### src/rtl/car_pkg.sv
// Shared types and helpers for the elevator car motion controller.
package car_pkg;

  typedef enum logic [1:0] {
    IDLE,
    MOVE_UP,
    MOVE_DOWN,
    DOOR_OPEN
  } car_state_t;

  typedef logic [1:0] dir_t;

  localparam dir_t DIR_EQ = 2'd0;
  localparam dir_t DIR_UP = 2'd1;
  localparam dir_t DIR_DN = 2'd2;

  // Bits needed to count 0..value-1, never less than one.
  function automatic int clog2(input int value);
    int w;
    w = 1;
    while ((1 << w) < value) w++;
    return w;
  endfunction

endpackage

### src/rtl/floor_dir_cmp.sv
// Unsigned floor comparator: reports whether the target lies above, below or at the reference floor.
module floor_dir_cmp
  import car_pkg::*;
#(
  parameter int W = 4
) (
  input  logic [W:1] target,
  input  logic [W:1] cur_floor,
  output dir_t       dir
);

  always_comb begin
    dir = DIR_EQ;
    if (target > cur_floor) begin
      dir = DIR_UP;
    end else if (target < cur_floor) begin
      dir = DIR_DN;
    end
  end

endmodule

### src/rtl/car_motion_ctrl.sv
// Elevator car motion controller: accepts one target floor, steps the car one floor per travel
// interval, then dwells with the door open. Optional macro CAR_DOOR_HOLD_EN adds the door_hold input.
module car_motion_ctrl
  import car_pkg::*;
#(
  parameter int FLOOR_W    = 4,
  parameter int NUM_FLOORS = 16,
  parameter int TRAVEL_CYC = 8,
  parameter int DOOR_CYC   = 16
) (
  input  logic           clk,
  input  logic           rst_n,
  input  logic           req_valid,
  input  logic [FLOOR_W:1] req_floor,
`ifdef CAR_DOOR_HOLD_EN
  input  logic           door_hold,
`endif
  output logic           req_ready,
  output logic [FLOOR_W:1] cur_floor,
  output logic           moving_up,
  output logic           moving_down,
  output logic           door_open,
  output logic           arrived,
  output logic           busy
);

  localparam int TW = clog2((TRAVEL_CYC > DOOR_CYC) ? TRAVEL_CYC : DOOR_CYC);
  localparam logic [TW-1:0]    TRAVEL_LAST = TW'(TRAVEL_CYC - 1);
  localparam logic [TW-1:0]    DOOR_LAST   = TW'(DOOR_CYC - 1);
  localparam logic [TW-1:0]    TIMER_ONE   = TW'(1);
  localparam logic [FLOOR_W:1] FLOOR_ONE   = FLOOR_W'(1);
  localparam logic [FLOOR_W:1] TOP_FLOOR   = FLOOR_W'(NUM_FLOORS - 1);

  car_state_t       state, state_d;
  logic [FLOOR_W:1] floor_q, floor_d;
  logic [FLOOR_W:1] target_q, target_d;
  logic [FLOOR_W:1] step_floor, cmp_a, cmp_b;
  logic [TW-1:0]    timer, timer_d;
  logic             arrived_q, arrived_d;
  logic             hold;
  dir_t             dir;

`ifdef CAR_DOOR_HOLD_EN
  assign hold = door_hold;
`else
  assign hold = 1'b0;
`endif

  // The single comparator serves the accept decision in IDLE and the arrival check while moving.
  always_comb begin
    step_floor = floor_q;
    if (state == MOVE_UP) begin
      step_floor = floor_q + FLOOR_ONE;
    end else if (state == MOVE_DOWN) begin
      step_floor = floor_q - FLOOR_ONE;
    end
    cmp_a = (state == IDLE) ? req_floor : target_q;
    cmp_b = (state == IDLE) ? floor_q : step_floor;
  end

  floor_dir_cmp #(.W(FLOOR_W)) u_cmp (
    .target   (cmp_a),
    .cur_floor(cmp_b),
    .dir      (dir)
  );

  always_ff @(posedge clk or negedge rst_n) begin
    if (!rst_n) begin
      state     <= IDLE;
      floor_q   <= '0;
      target_q  <= '0;
      timer     <= '0;
      arrived_q <= 1'b0;
    end else begin
      state     <= state_d;
      floor_q   <= floor_d;
      target_q  <= target_d;
      timer     <= timer_d;
      arrived_q <= arrived_d;
    end
  end

  always_comb begin
    state_d   = state;
    floor_d   = floor_q;
    target_d  = target_q;
    timer_d   = timer + TIMER_ONE;
    arrived_d = 1'b0;
    case (state)
      IDLE: begin
        timer_d = '0;
        if (req_valid) begin
          target_d = req_floor;
          // Out-of-range targets are consumed here and never reach the motion states.
          if (int'(req_floor) < NUM_FLOORS) begin
            case (dir)
              DIR_UP:  state_d = MOVE_UP;
              DIR_DN:  state_d = MOVE_DOWN;
              default: begin
                state_d   = DOOR_OPEN;
                arrived_d = 1'b1;
              end
            endcase
          end
        end
      end
      MOVE_UP, MOVE_DOWN: begin
        if (timer == TRAVEL_LAST) begin
          timer_d = '0;
          if ((state == MOVE_UP && floor_q == TOP_FLOOR) ||
              (state == MOVE_DOWN && floor_q == '0)) begin
            state_d = IDLE;
          end else begin
            floor_d = step_floor;
            if (dir == DIR_EQ) begin
              state_d   = DOOR_OPEN;
              arrived_d = 1'b1;
            end
          end
        end
      end
      DOOR_OPEN: begin
        if (hold) begin
          timer_d = '0;
        end else if (timer == DOOR_LAST) begin
          timer_d = '0;
          state_d = IDLE;
        end
      end
      default: state_d = IDLE;
    endcase
  end

  assign req_ready   = (state == IDLE);
  assign moving_up   = (state == MOVE_UP);
  assign moving_down = (state == MOVE_DOWN);
  assign door_open   = (state == DOOR_OPEN);
  assign busy        = (state != IDLE);
  assign arrived     = arrived_q;
  assign cur_floor   = floor_q;

endmodule

### config.mk
export PLATFORM = asap7
export DESIGN_NAME = car_motion_ctrl
export DESIGN_NICKNAME = d
export VERILOG_FILES = /design/src/rtl/car_pkg.sv /design/src/rtl/floor_dir_cmp.sv /design/src/rtl/car_motion_ctrl.sv
export SDC_FILE = /design/constraint.sdc
export NUM_CORES = 1
export LEC_CHECK = 0
export ABC_AREA = 1
export BUFFER_PORTS_ARGS = -buffer_cell BUFx2_ASAP7_75t_R
export CAP_MARGIN = 25
export CORE_ASPECT_RATIO = 0.9
export CORE_MARGIN = 1.5
export CORE_UTILIZATION = 45
export CORNER = TC
export DETAILED_ROUTE_END_ITERATION = 8
export PLACE_DENSITY_LB_ADDON = 0.12
export SYNTH_ARGS = -nofsm -noshare
export SYNTH_HDL_FRONTEND = slang
export SYNTH_SLANG_ARGS = --single-unit
export TNS_END_PERCENT = 5
### constraint.sdc
# times in ps, capacitances in fF
create_clock -name clk -period 650 [get_ports clk]
set_input_delay 130 -clock clk [delete_from_list [all_inputs] [get_ports clk]]
set_output_delay 130 -clock clk [all_outputs]
set_load 1 [all_outputs]
Yosys cells after proc, flatten, opt, wreduce, memory -nomap -nowiden

Cells that the tools add are included.
W data, S select, Z words.

Flip-flop bits (word level): 15
Input port bits: 7
Output and inout bits: 10
Logic and storage cells: 57

Add/sub/neg operators: 3
$lt $le $gt $ge: 2
Equality and inequality tests: 12
Multiplexer cells: 22
Bitwise gates (word level): 1
Reductions and logical operators: 12

Operators by type and width:

| operator              | number |
|---|---|
| $mux W4               | 6 |
| $mux W2               | 7 |
| $pmux W4 S3           | 1 |
| $add A4 B1 Y4 const B | 2 |
| $eq A4 B4 Y1 const B  | 2 |
| $eq A2 B2 Y1 const B  | 3 |
| $pmux W2 S3           | 1 |
| $mux W1               | 5 |
| $eq A2 B1 Y1 const B  | 2 |
| $eq A4 B3 Y1 const B  | 1 |
| $gt A4 B4 Y1          | 1 |
| $logic_not A2 Y1      | 2 |
| $logic_not A4 Y1      | 1 |
| $lt A4 B4 Y1          | 1 |
| $ne A2 B2 Y1 const B  | 2 |
| $pmux W2 S2           | 1 |
| $reduce_and A4 Y1     | 1 |
| $reduce_or A2 Y1      | 2 |
| $sub A4 B1 Y4 const B | 1 |
| $ne A3 B3 Y1 const B  | 1 |
| $reduce_and A3 Y1     | 1 |
| $logic_and A1 B1 Y1   | 2 |
| $ne A2 B1 Y1 const B  | 1 |
| $pmux W1 S2           | 1 |
| 4 further kinds       | 4 |

Depth between registers and ports, before layout

Gate-level depths: netlist (run 1).

Depth in word-level cells: 12
Mapped depth: 12
Mapped depth without buffers: 11

Modules after synthesis

Synthesis (run 1) repeated with hierarchy kept, for this count alone.

Cell total of the unflattened synthesis: 157
Area, all modules: 19.785 um2

Modules (own cells, without submodules):

| module          | times used | cells each | area each (um2) | seq. area each (um2) |
|---|---|---|---|---|
| car_motion_ctrl | 1          | 130        | 17.059          | 5.686 |
| floor_dir_cmp   | 1          | 27         | 2.726           | 0.000 |

Worst setup path before layout (run 1)

No wires, ideal clock.

Kind: input port to flip-flop
Start: input port req_floor[4] (netlist bit)
End: register state[1]
Library setup time: 23.0 ps
Arrival time: 267.6 ps
Required time: 627.0 ps
Path slack: 359.4 ps
Stages: 8
Path buffers: 0
Cells stage by stage: AO21x1 INVx1 AOI21x1 NOR2x2 NOR2x1 AOI21x1 OAI21x1 AOI21x1

Cells in the longest elaborated chain, start to end: 8
Elaborated cells on any way between the ends: 13
Those cells by class: 2 x order compare; 3 x eq/ne; 6 x mux; 2 x reduce/logical

RTL lines:

| item                                                | line                  | RTL |
|---|---|---|
| start, declared                                     | car_motion_ctrl.sv:14 | `input logic [FLOOR_W:1] req_floor,` |
| $mux W4 (*)                                         | car_motion_ctrl.sv:57 | `cmp_a = (state == IDLE) ? req_floor : target_q;` |
| $lt A4 B4 Y1                                        | floor_dir_cmp.sv:16   | `end else if (target < cur_floor) begin` |
| $mux W2                                             | floor_dir_cmp.sv:16   |  |
| $mux W2 (*)                                         | floor_dir_cmp.sv:14   | `if (target > cur_floor) begin` |
| $eq A2 B2 Y1 / $eq A2 B1 Y1 (equally long branches) | car_motion_ctrl.sv:96 | `case (dir)` |
| $pmux W2 S2                                         | car_motion_ctrl.sv:96 |  |
| $mux W2                                             | car_motion_ctrl.sv:92 | `if (req_valid) begin` |
| $pmux W2 S3                                         | car_motion_ctrl.sv:89 | `case (state)` |
| end signal, assigned                                | car_motion_ctrl.sv:75 | `state <= state_d;` |
| end, declared                                       | car_motion_ctrl.sv:34 | `car_state_t state, state_d;` |

Mark *: on every way between the ends. The rest lies on a longest branch, timed or not. The select of a mux whose other input is x is not followed.
A chain may end at the register's enable or synchronous reset.

Worst setup path after layout (run 1)

Start: register state[0]
End: output port busy

Cells in the longest elaborated chain, start to end: 1

RTL lines:

| item               | line                   | RTL |
|---|---|---|
| $reduce_bool A2 Y1 | car_motion_ctrl.sv:138 | `assign busy = (state != IDLE);` |
| end, declared      | car_motion_ctrl.sv:24  | `output logic busy` |

No other way between the ends.

==> summary.txt, run 1 <==
status: finished, final reports clean
WP data required: 520 ps
Worst-path clk slew: 30 ps
Fin. Hold Viols: 0
share of cells above drive strength 1: 0.3239
io pins: 17
max_slew headroom: 0.5985
Cell variety after synth: 26
sequential area share after synthesis: 0.2904
Post-Syn Area: 19.58 um2
Post-Route Skew: 3.900 ps
Sink Count: 15
PostCTS Resize Cnt: 0
total iterations of the first detailed-routing run: 3
max-slew violations: 0
final setup violation count: 0
Die Y-Extent: 9.258 um
post-route worst setup slack: 252.5 ps
vias in the first global route: 1309
Total GRT Usage: 0.04955
minimum clock period: 397.5 ps
Post-Syn Instances: 147
CTS tree: built
core box area: 41.06 um2
dominant delay contributor by cell family on the critical path: flip-flops
max-cap violations: 0
fillers: 230
vias per std cell: 6.014
Setup TNS: 0 ps
HPWL after DPL: 285.5 um
dpl ws: 299.6 ps
Routed WL: 354 um
GPL Wtd Cong: 0.5099
Worst setup EP type: output port
first-pass GRT wire length: 594 um
DR WL/cell: 1.609 um
RSZ-0062 raised after global routing: false
period utilisation layout: 0.6115
fmax: 2516 MHz
full die area: 92.14 um2
CP max FO: 13
Root Driver: BUFx2
YS warnings: 1
H-tree levels: 1
Synth Register Bits: 15
Worst EP arrival: 267 ps
largest net degree at the start of global routing: 16
mean post-synth cell area: 0.1332 um2
critical path's slowest cell: DFFASRHQNx1
PortBufs: 16
GRT overflow: 0
DRC violations left: 0
critical path cell sequence: AND2x4, INVx1, BUFx2
clock latency on the worst-skew pair: 45 ps
area grow syn2layout: 12.29%
WS Path Type: reg2out
Bufs and invs on worst path: 2
final net count: 184
type of origin of the critical path: register
Vias: 1323
# Post-CTS Setup Buffers: 0
Slew @ Worst Pin: 128.5 ps
slowest stage delay, CP: 115 ps
Rows: 22
Initial Utilization: 0.4769
# diodes: 0
Antenna Nets Post-Route: 0
number of DRC markers in iteration 0: 23
CTS Hold Bufs: 0
Num CTS Buffers: 3
clk buf depth: 2
Hold Path Class: reg2reg
Horiz. Die Dim: 9.953 um
[Yosys cell counts]
cell / n / area, um2
INVx2: 6 / 0.3499
INVx8: 2 / 0.2916
NAND3x2: 1 / 0.2916
INVx3: 1 / 0.07290
NAND2x2: 6 / 0.8748
AND3x1: 5 / 0.4374
DFFASRHQNx1: 15 / 5.686
NAND3x1: 6 / 0.9623
AOI21x1: 15 / 1.750
NOR3x1: 2 / 0.3208
AO32x1: 1 / 0.1166
NAND2x1: 10 / 0.8748
BUFx12f: 3 / 0.7873
TIEHIx1: 1 / 0.04374
XOR2x2: 1 / 0.1604
INVx1: 13 / 0.5686
NOR2x1: 19 / 1.662
AO21x1: 9 / 0.7873
AND2x2: 6 / 0.5249
OAI22x1: 1 / 0.1458
OAI21x1: 8 / 0.9331
AO21x2: 2 / 0.2041
AND2x4: 1 / 0.1458
NOR2x2: 4 / 0.5832
BUFx6f: 2 / 0.2916
OA21x2: 7 / 0.7144
[cells in the final DEF, fill, tap and decap left out]
cell	Yosys	routed
OA21x2	7	7
AOI21x1	15	15
BUFx10	0	1
NAND2x1	10	10
DFFASRHQNx1	15	15
OAI22x1	1	1
NOR3x1	2	2
NAND3x1	6	6
XOR2x2	1	1
AND2x4	1	1
AND3x1	5	5
BUFx2	0	19
AO21x2	2	2
NOR2x1	19	19
INVx2	6	6
INVx1	13	13
INVx3	1	1
OAI21x1	8	8
AO32x1	1	1
NAND3x2	1	1
INVx8	2	2
NOR2x2	4	4
NAND2x2	6	6
AND2x2	6	6
TIEHIx1	1	15
AO21x1	9	9
[metrics by stage]
stage / hold WS [ps] / util / std cells / instance area, um2
after floorplan: 70.00 / - / 161 / 20.19
final: 71.75 / 0.5355 / 220 / 21.99
after global placement: 72.24 / 0.5252 / 216 / 21.56
after global routing: 72.84 / 0.5355 / 220 / 21.99
after detailed placement: 73.25 / 0.5252 / 216 / 21.56
after CTS: 71.90 / 0.5355 / 220 / 21.99
[area by class of cell]
cell class                 count  area, um2  area share
tie                           15     0.6561     0.02984
timing repair buffer          16      1.166     0.05305
tap                           44      1.283     0.05836
multi-input combinational    104      11.49      0.5225
inverter                      22      1.283     0.05836
clock buffer                   4     0.4228     0.01923
sequential                    15      5.686      0.2586
[state kept, by name, indices dropped and copies added, names as in the netlist]
| name | cells |
|---|---|
| arrived | 1 |
| cur_floor | 4 |
| state | 2 |
| target_q | 4 |
| timer | 4 |
[cells by family after synthesis]
| kind of cell | count (synthesis) | share of synthesized area |
|---|---|---|
| xor+xnor | 1 | 0.008191 |
| flops | 15 | 0.2904 |
| buf+inv | 27 | 0.1206 |
| compound gates | 43 | 0.2375 |
| simple gates | 60 | 0.3410 |
| other cells | 1 | 0.002234 |
[routing by layer]
| metal | wire, um | share of wire | track usage |
|---|---|---|---|
| M7 | 0 | 0 | 0 |
| M6 | 0 | 0 | 0 |
| M5 | 9 | 0.025 | 0.01585 |
| M4 | 30 | 0.085 | 0.01801 |
| M3 | 170 | 0.48 | 0.09203 |
| M2 | 144 | 0.41 | 0.1160 |
[worst min-delay path, cell delays in order, from the launching register on]
cell         delay [ps]
DFFASRHQNx1          63
NAND2x1              11
OA21x2               16
[worst paths after layout]
| path | from | endpoint | slack [ps] | cells past startpoint |
|---|---|---|---|---|
| worst min register to register | target_q[4] | target_q[4] | 72 | 2 |
| max in group asynchronous | rst_n | cur_floor[3] | 541 | 1 |
| worst max-delay path | state[0] | busy | 253 | 3 |
| min in group asynchronous | rst_n | timer[1] | 87 | 1 |
| worst max register to register | state[0] | state[1] | 300 | 10 |
| worst min-delay path | target_q[4] | target_q[4] | 72 | 2 |
Power of run 1 is left out: the tool's default activity adds up to more than one toggle a clock period on the data nets, which glitch-free logic cannot reach.
==> run 2, diff against run 1 <==
ABC_AREA = 0   (was 1)
clock period = 380 ps   (was 650 ps; I/O delays follow)
==> run 2 against run 1 <==
  * Sequential share of layout area rose by 3.1 points
  * Register-to-register slack got worse by 270 ps
  * Hold slack got worse by 40 ps
  * Non-clock buffer count rose by 5
  * Final area fell by 11%
  * Synthesized cell count fell by 17%
  * Setup slack got worse by 220 ps
  * Global-route usage fell by 0.40 points
  * Via count fell by 14%
  * Routed wire length fell by 20%
==> summary.txt, run 2 <==
status: finished, final reports clean
post-route cell area: 19.62 um2 (-11%)
critical path cell sequence: BUFx3, INVx5, OA211x2, OR4x1, MAJx2, MAJx2, OA211x2, OR3x1, OA211x2
area grow syn2layout: 18.39%
Antenna Nets Post-Route: 0 (unchanged)
YS warnings: 1 (unchanged)
largest cells by area after synthesis: DFFASRHQNx1 34%, XNOR2x2 6.8%, OA21x2 5.5%, NAND2x1 5.3%, AO21x1 4.2%
area share of the largest cell type after synthesis: 0.3430 (+0.05261)
Cell variety after synth: 35 (+35%)
Worst path depth: 9 (+6)
Fin. Hold Viols: 0 (unchanged)
Post-Syn Instances: 122 (-17%)
Setup TNS: 0 ps (unchanged)
RSZ-0062 raised after global routing: false
FF-to-FF End: state[0]
final setup violation count: 0 (unchanged)
CTS tree: built
# diodes: 0 (unchanged)
critical path's slowest cell: DFFASRHQNx1
largest area contributor in the netlist: DFFASRHQNx1
largest net degree at the start of global routing: 16 (unchanged)
Vias: 1140 (-14%)
count leader, synth: DFFASRHQNx1
CTS Hold Bufs: 0 (unchanged)
number of DRC markers in iteration 0: 53 (+130%)
HPWL after DPL: 223.3 um (-22%)
fmax: 2859 MHz
async set or reset register ratio after synthesis: 1.000 (unchanged)
WP data required: 422 ps (-98 ps)
crit path capture: state[0]
max_slew headroom: 0.7447 (+0.1462)
dpl ws: 32.58 ps (-267.0 ps)
Simple-Gate Fraction of Synth Area: 0.2612 (-0.07981)
max-slew violations: 0 (unchanged)
Sink Count: 15 (unchanged)
period utilisation layout: 0.9206
Max IR drop VDD: 5.089 mV
DR WL/cell: 1.449 um (-10%)
minimum clock period: 349.8 ps
final net count: 164 (-11%)
Num CTS Buffers: 3 (unchanged)
WS Path Type: reg2reg
GPL Wtd Cong: 0.4906 (-3.8%)
M4 WL: 14 um (-53%)
vias per std cell: 5.816 (-3.3%)
CP max FO: 8 (-5)
max-cap violations: 0 (unchanged)
CP startpoint: state[1]
first-pass GRT wire length: 491 um (-17%)
DR WL M3: 141 um (-17%)
slowest stage delay, CP: 59 ps (-56 ps)
Initial Utilization: 0.4818 (+0.004841)
Rows: 20 (-9.1%)
core box area: 34.41 um2 (-16%)
XOR/XNOR Fraction of Synth Area: 0.1170 (+0.1088)
Post-synth top cells: 15 x DFFASRHQNx1, 10 x NAND2x1, 9 x INVx1, 9 x OA21x2, 8 x AO21x1
total iterations of the first detailed-routing run: 2 (-1)
GRT overflow: 0 (unchanged)
post-synthesis adder-cell area fraction: 0.01583 (+0.01583)
# Post-CTS Setup Buffers: 0 (unchanged)
crit-path most repeated cell: OA211x2
Hold Path Class: in2async
Synth Flop Type: DFFASRHQNx1
Cell Pwr Density: 19780 mW/mm2
overall power: 388.1 uW
Bufs and invs on worst path: 2 (unchanged)
Synth Register Bits: 15 (unchanged)
most frequent cells in the layout: 20 x BUFx2, 15 x DFFASRHQNx1, 15 x TIEHIx1
Compound-Gate Fraction of Synth Area: 0.1680 (-0.06954)
type of origin of the critical path: register
Post-Route Skew: 3.590 ps (-0.3100 ps)
Reg2Reg Depth: 9 (-1)
Worst setup EP type: register
clk buf depth: 2 (unchanged)
share of cells above drive strength 1: 0.4359 (+0.1120)
PostCTS Resize Cnt: 0 (unchanged)
clock latency on the worst-skew pair: 44 ps (about the same)
Worst-path clk slew: 28 ps (about the same)
Routed WL: 284 um (-20%)
Slew @ Worst Pin: 81.70 ps (-46.77 ps)
Post-Syn Area: 16.58 um2 (-15%)
Worst EP arrival: 392 ps (+124 ps)
Horiz. Die Dim: 9.397 um (-5.6%)
full die area: 82.29 um2 (-11%)
vias in the first global route: 1096 (-16%)
largest family of logic cells by synthesized area: simple AND/OR/NAND/NOR gates
static leakage: 0.01485 uW
Die Y-Extent: 8.757 um (-5.4%)
commonest non-fill, non-tap cell in the layout: BUFx2
Total GRT Usage: 0.04556 (-0.003984)
R2R Path Start: state[1]
mean post-synth cell area: 0.1359 um2 (+2.0%)
internal reg-to-reg setup slack: 30 ps (-270 ps)
PortBufs: 16 (unchanged)
Root Driver: BUFx2
sequential area share after synthesis: 0.3430 (+0.05261)
io pins: 17 (unchanged)
DRC violations left: 0 (unchanged)
dpl cell area: 19.33 um2 (-10%)
dominant delay contributor by cell family on the critical path: compound AO/OA/AOI/OAI gates
H-tree levels: 1 (unchanged)
post-route worst setup slack: 30.18 ps (-222.3 ps)
WL M2: 114 um (-21%)
-- run 2: how the worst min path moves through the flow --
stage	start	end	slack, ps
after global routing	rst_n	target_q[3]	31
after global placement	target_q[2]	target_q[2]	73
after floorplan	rst_n	arrived	55
after CTS	rst_n	target_q[4]	32
final	rst_n	target_q[3]	32
after detailed placement	target_q[1]	target_q[1]	74
-- run 2: cells by family (layout without fill, tap and decap cells) --
family	after synthesis	after routing
AO/OA/AOI/OAI	27	27
XOR/XNOR	12	12
adder cells (fa/ha/maj)	2	2
buffers and inverters	19	39
flip-flops	15	15
other	1	15
AND/OR/NAND/NOR	46	46
-- run 2: where the power goes --
group	switching [uW]	internal, uW
combinational	119	146
clock	15.5	10.7
sequential	21.7	74.8
total	156	232
-- run 2: through the flow --
stage,hold slack (ps),cells,util
6_report,31.61,196,0.5703
4_1_cts,31.77,196,0.5703
2_1_floorplan,54.84,136,-
3_5_place_dp,73.58,192,0.5619
5_1_grt,31.35,196,0.5703
3_3_place_gp,72.73,192,0.5619
-- run 2: area by class of cell --
| class | count | area [um2] |
|---|---|---|
| Tap cell | 40 | 1.166 |
| Clock buffer | 4 | 0.2916 |
| Sequential cell | 15 | 5.686 |
| Multi-Input combinational cell | 87 | 9.317 |
| Timing Repair Buffer | 21 | 1.662 |
| Tie cell | 15 | 0.6561 |
| Fill cell | 203 | 14.78 |
| Inverter | 14 | 0.8456 |
-- run 2: per-layer routing --
metal | part of all wire | GRT usage
M2 | 0.40 | 0.09687
M7 | 0 | 0
M4 | 0.049 | 0.01589
M3 | 0.50 | 0.09139
M6 | 0 | 0
M5 | 0.046 | 0.01794
-- run 2: worst reg2reg max path: stages, from the launching register on --
cell,delay (ps)
DFFASRHQNx1,59
BUFx3,33
INVx5,16
OA211x2,34
OR4x1,47
MAJx2,35
MAJx2,28
OA211x2,31
OR3x1,29
OA211x2,37
Note: power is estimated with default switching activity, not from simulation.
==> run 3, diff against run 2 <==
CTS_BUF_LIST = BUFx8_ASAP7_75t_R   (was not set)
==> run 3 against run 2 <==
  * Sequential share of layout area shrank 0.40 points
  * Fmax grew 0.60%
  * Clock skew shrank 2.2 ps
  * Critical path type unchanged
  * Largest cell class unchanged
==> summary.txt, run 3 (synthesis results as in run 2) <==
Flop pwr share: 0.240 (-0.009)
dpl ws: 32.58 ps (unchanged)
RSZ-0062 raised after global routing: false
Logic pwr share: 0.653 (-0.031)
clk buf depth: 2 (unchanged)
# Post-CTS Setup Buffers: 0 (unchanged)
Total GRT Usage: 0.04436 (-0.001208)
final setup violation count: 0 (unchanged)
io pins: 17 (unchanged)
Initial Utilization: 0.4818 (unchanged)
Max IR drop VDD: 4.588 mV (-9.8%)
Rows: 20 (unchanged)
crit-path most repeated cell: OA211x2
M4 GRT Util: 0.01589 (unchanged)
most used routing layer: M2
dominant delay contributor by cell family on the critical path: compound AO/OA/AOI/OAI gates
CTS Hold Bufs: 0 (unchanged)
Fin. Hold Viols: 0 (unchanged)
PostCTS Resize Cnt: 0 (unchanged)
Post-Route Skew: 1.411 ps (-2.180 ps)
slowest stage delay, CP: 54 ps (-4 ps)
# diodes: 0 (unchanged)
final net count: 164 (unchanged)
clock latency on the worst-skew pair: 44 ps (about the same)
clock power share: 0.108 (+0.040)
CTS tree: built
max-slew violations: 0 (unchanged)
Die Y-Extent: 8.757 um (unchanged)
CP max FO: 8 (unchanged)
WP data required: 419 ps (-3 ps)
M3 usage: 0.08684 (-0.004551)
Num CTS Buffers: 3 (unchanged)
GPL Wtd Cong: 0.4906 (unchanged)
Pint: 248.8 uW (+7.4%)
fmax: 2876 MHz (+0.60%)
WL M2: 111 um (-2.6%)
Worst setup EP type: register
type of origin of the critical path: register
Worst EP arrival: 387 ps (-5 ps)
static leakage: 0.01532 uW (+3.2%)
Horiz. Die Dim: 9.397 um (unchanged)
most frequent cells in the layout: 16 x BUFx2, 15 x DFFASRHQNx1, 15 x TIEHIx1
number of DRC markers in iteration 0: 38 (-28%)
PortBufs: 16 (unchanged)
Hold Path Class: in2async
GRT overflow: 0 (unchanged)
core box area: 34.41 um2 (unchanged)
H-tree levels: 1 (unchanged)
Routed WL: 278 um (-2.1%)
Worst-path clk slew: 13 ps (-15 ps)
critical path's slowest cell: DFFASRHQNx1
minimum clock period: 347.7 ps (-2.103 ps)
Cell Pwr Density: 20370 mW/mm2 (+3.0%)
M4 WL: 16 um (+14%)
DRC violations left: 0 (unchanged)
switching fraction of total power: 0.3862 (-0.01690)
M2 GRT Util: 0.09423 (-0.002642)
share of cells above drive strength 1: 0.4295 (-0.006410)
vias in the first global route: 1075 (-1.9%)
DR WL/cell: 1.418 um (-2.1%)
Slew @ Worst Pin: 81.80 ps (+0.09845 ps)
period utilisation layout: 0.9151 (-0.005533)
Psw: 156.5 uW (about the same)
max_slew headroom: 0.7444 (about the same)
DR WL M3: 135 um (-4.3%)
Antenna Nets Post-Route: 0 (unchanged)
largest net degree at the start of global routing: 16 (unchanged)
total iterations of the first detailed-routing run: 2 (unchanged)
critical path cell sequence: BUFx3, INVx5, OA211x2, OR4x1, MAJx2, MAJx2, OA211x2, OR3x1, OA211x2
Setup TNS: 0 ps (unchanged)
WS Path Type: reg2reg
HPWL after DPL: 223.3 um (unchanged)
commonest non-fill, non-tap cell in the layout: BUFx2
post-route worst setup slack: 32.28 ps (+2.103 ps)
area grow syn2layout: 20.06%
status: finished, final reports clean
vias per std cell: 5.776 (-0.70%)
max-cap violations: 0 (unchanged)
Root Driver: BUFx8
Vias: 1132 (-0.70%)
first-pass GRT wire length: 474 um (-3.5%)
Bufs and invs on worst path: 2 (unchanged)
Sink Count: 15 (unchanged)
full die area: 82.29 um2 (unchanged)
==> run 3: cell types whose count changed in the layout (fill, tap and decap cells not counted), sizes merged <==
| cell | delta |
|---|---|
| INV | +1 |
| BUF | -1 |
==> run 3: layout make-up <==
| type | count | area, um2 |
|---|---|---|
| clock buffers | 3 | 0.5249 |
| clock inverters | 1 | 0.04374 |
| fillers | 199 | 14.51 |
| inverters | 14 | 0.8456 |
| multi-input cells | 87 | 9.317 |
| flip-flops and latches | 15 | 5.686 |
| well taps | 40 | 1.166 |
| tie cells | 15 | 0.6561 |
| repair buffers | 21 | 1.662 |
==> run 3: worst paths after layout <==
| path | from | end | slack, ps | cells past startpoint |
|---|---|---|---|---|
| max | state[1] | state[0] | 32 | 9 |
| min | rst_n | target_q[3] | 38 | 1 |
| max reg2reg | state[1] | state[0] | 32 | 9 |
| min reg2reg | target_q[3] | target_q[3] | 74 | 2 |
| max in group asynchronous | rst_n | cur_floor[1] | 327 | 1 |
| min in group clk | req_floor[3] | target_q[3] | 57 | 2 |
==> run 3: metal layers <==
metal  part of all wire  vias up
M1                    -      457
M2                 0.40      609
M3                 0.49       50
M4                0.058       16
M5                0.050        0
M6                    0        0
M7                    0        -
==> run 3: metrics by stage <==
step / hold WS (ps) / cells / power (uW) / cell area (um2) / utilization
after CTS: 38.09 / 196 / 408.1 / 19.90 / 0.5784
after floorplan: 54.84 / 136 / 337.6 / 17.19 / -
after global placement: 72.73 / 192 / 361.8 / 19.33 / 0.5619
after detailed placement: 73.58 / 192 / 363.7 / 19.33 / 0.5619
final: 37.56 / 196 / 405.3 / 19.90 / 0.5784
after global routing: 39.01 / 196 / 422.3 / 19.90 / 0.5784
==> run 3: power groups by stage <==
| stage | logic (uW) | registers [uW] | clock network [uW] |
|---|---|---|---|
| after floorplan | 241 | 96.7 | 0 |
| after global placement | 264 | 97.7 | 0 |
| after detailed placement | 265 | 98.2 | 0 |
| after CTS | 266 | 97.3 | 44.4 |
| after global routing | 278 | 99.0 | 45.6 |
| final | 265 | 97.1 | 43.6 |
==> run 3: worst register-to-register path: cells and delay by family, from the launching register on <==
kind	cells	stage delay [ps]
AOI/OAI and AO/OA	3	101
and+or+nand+nor	2	75
adders and majority gates	2	64
DFF	1	54
buffers and inverters	2	49
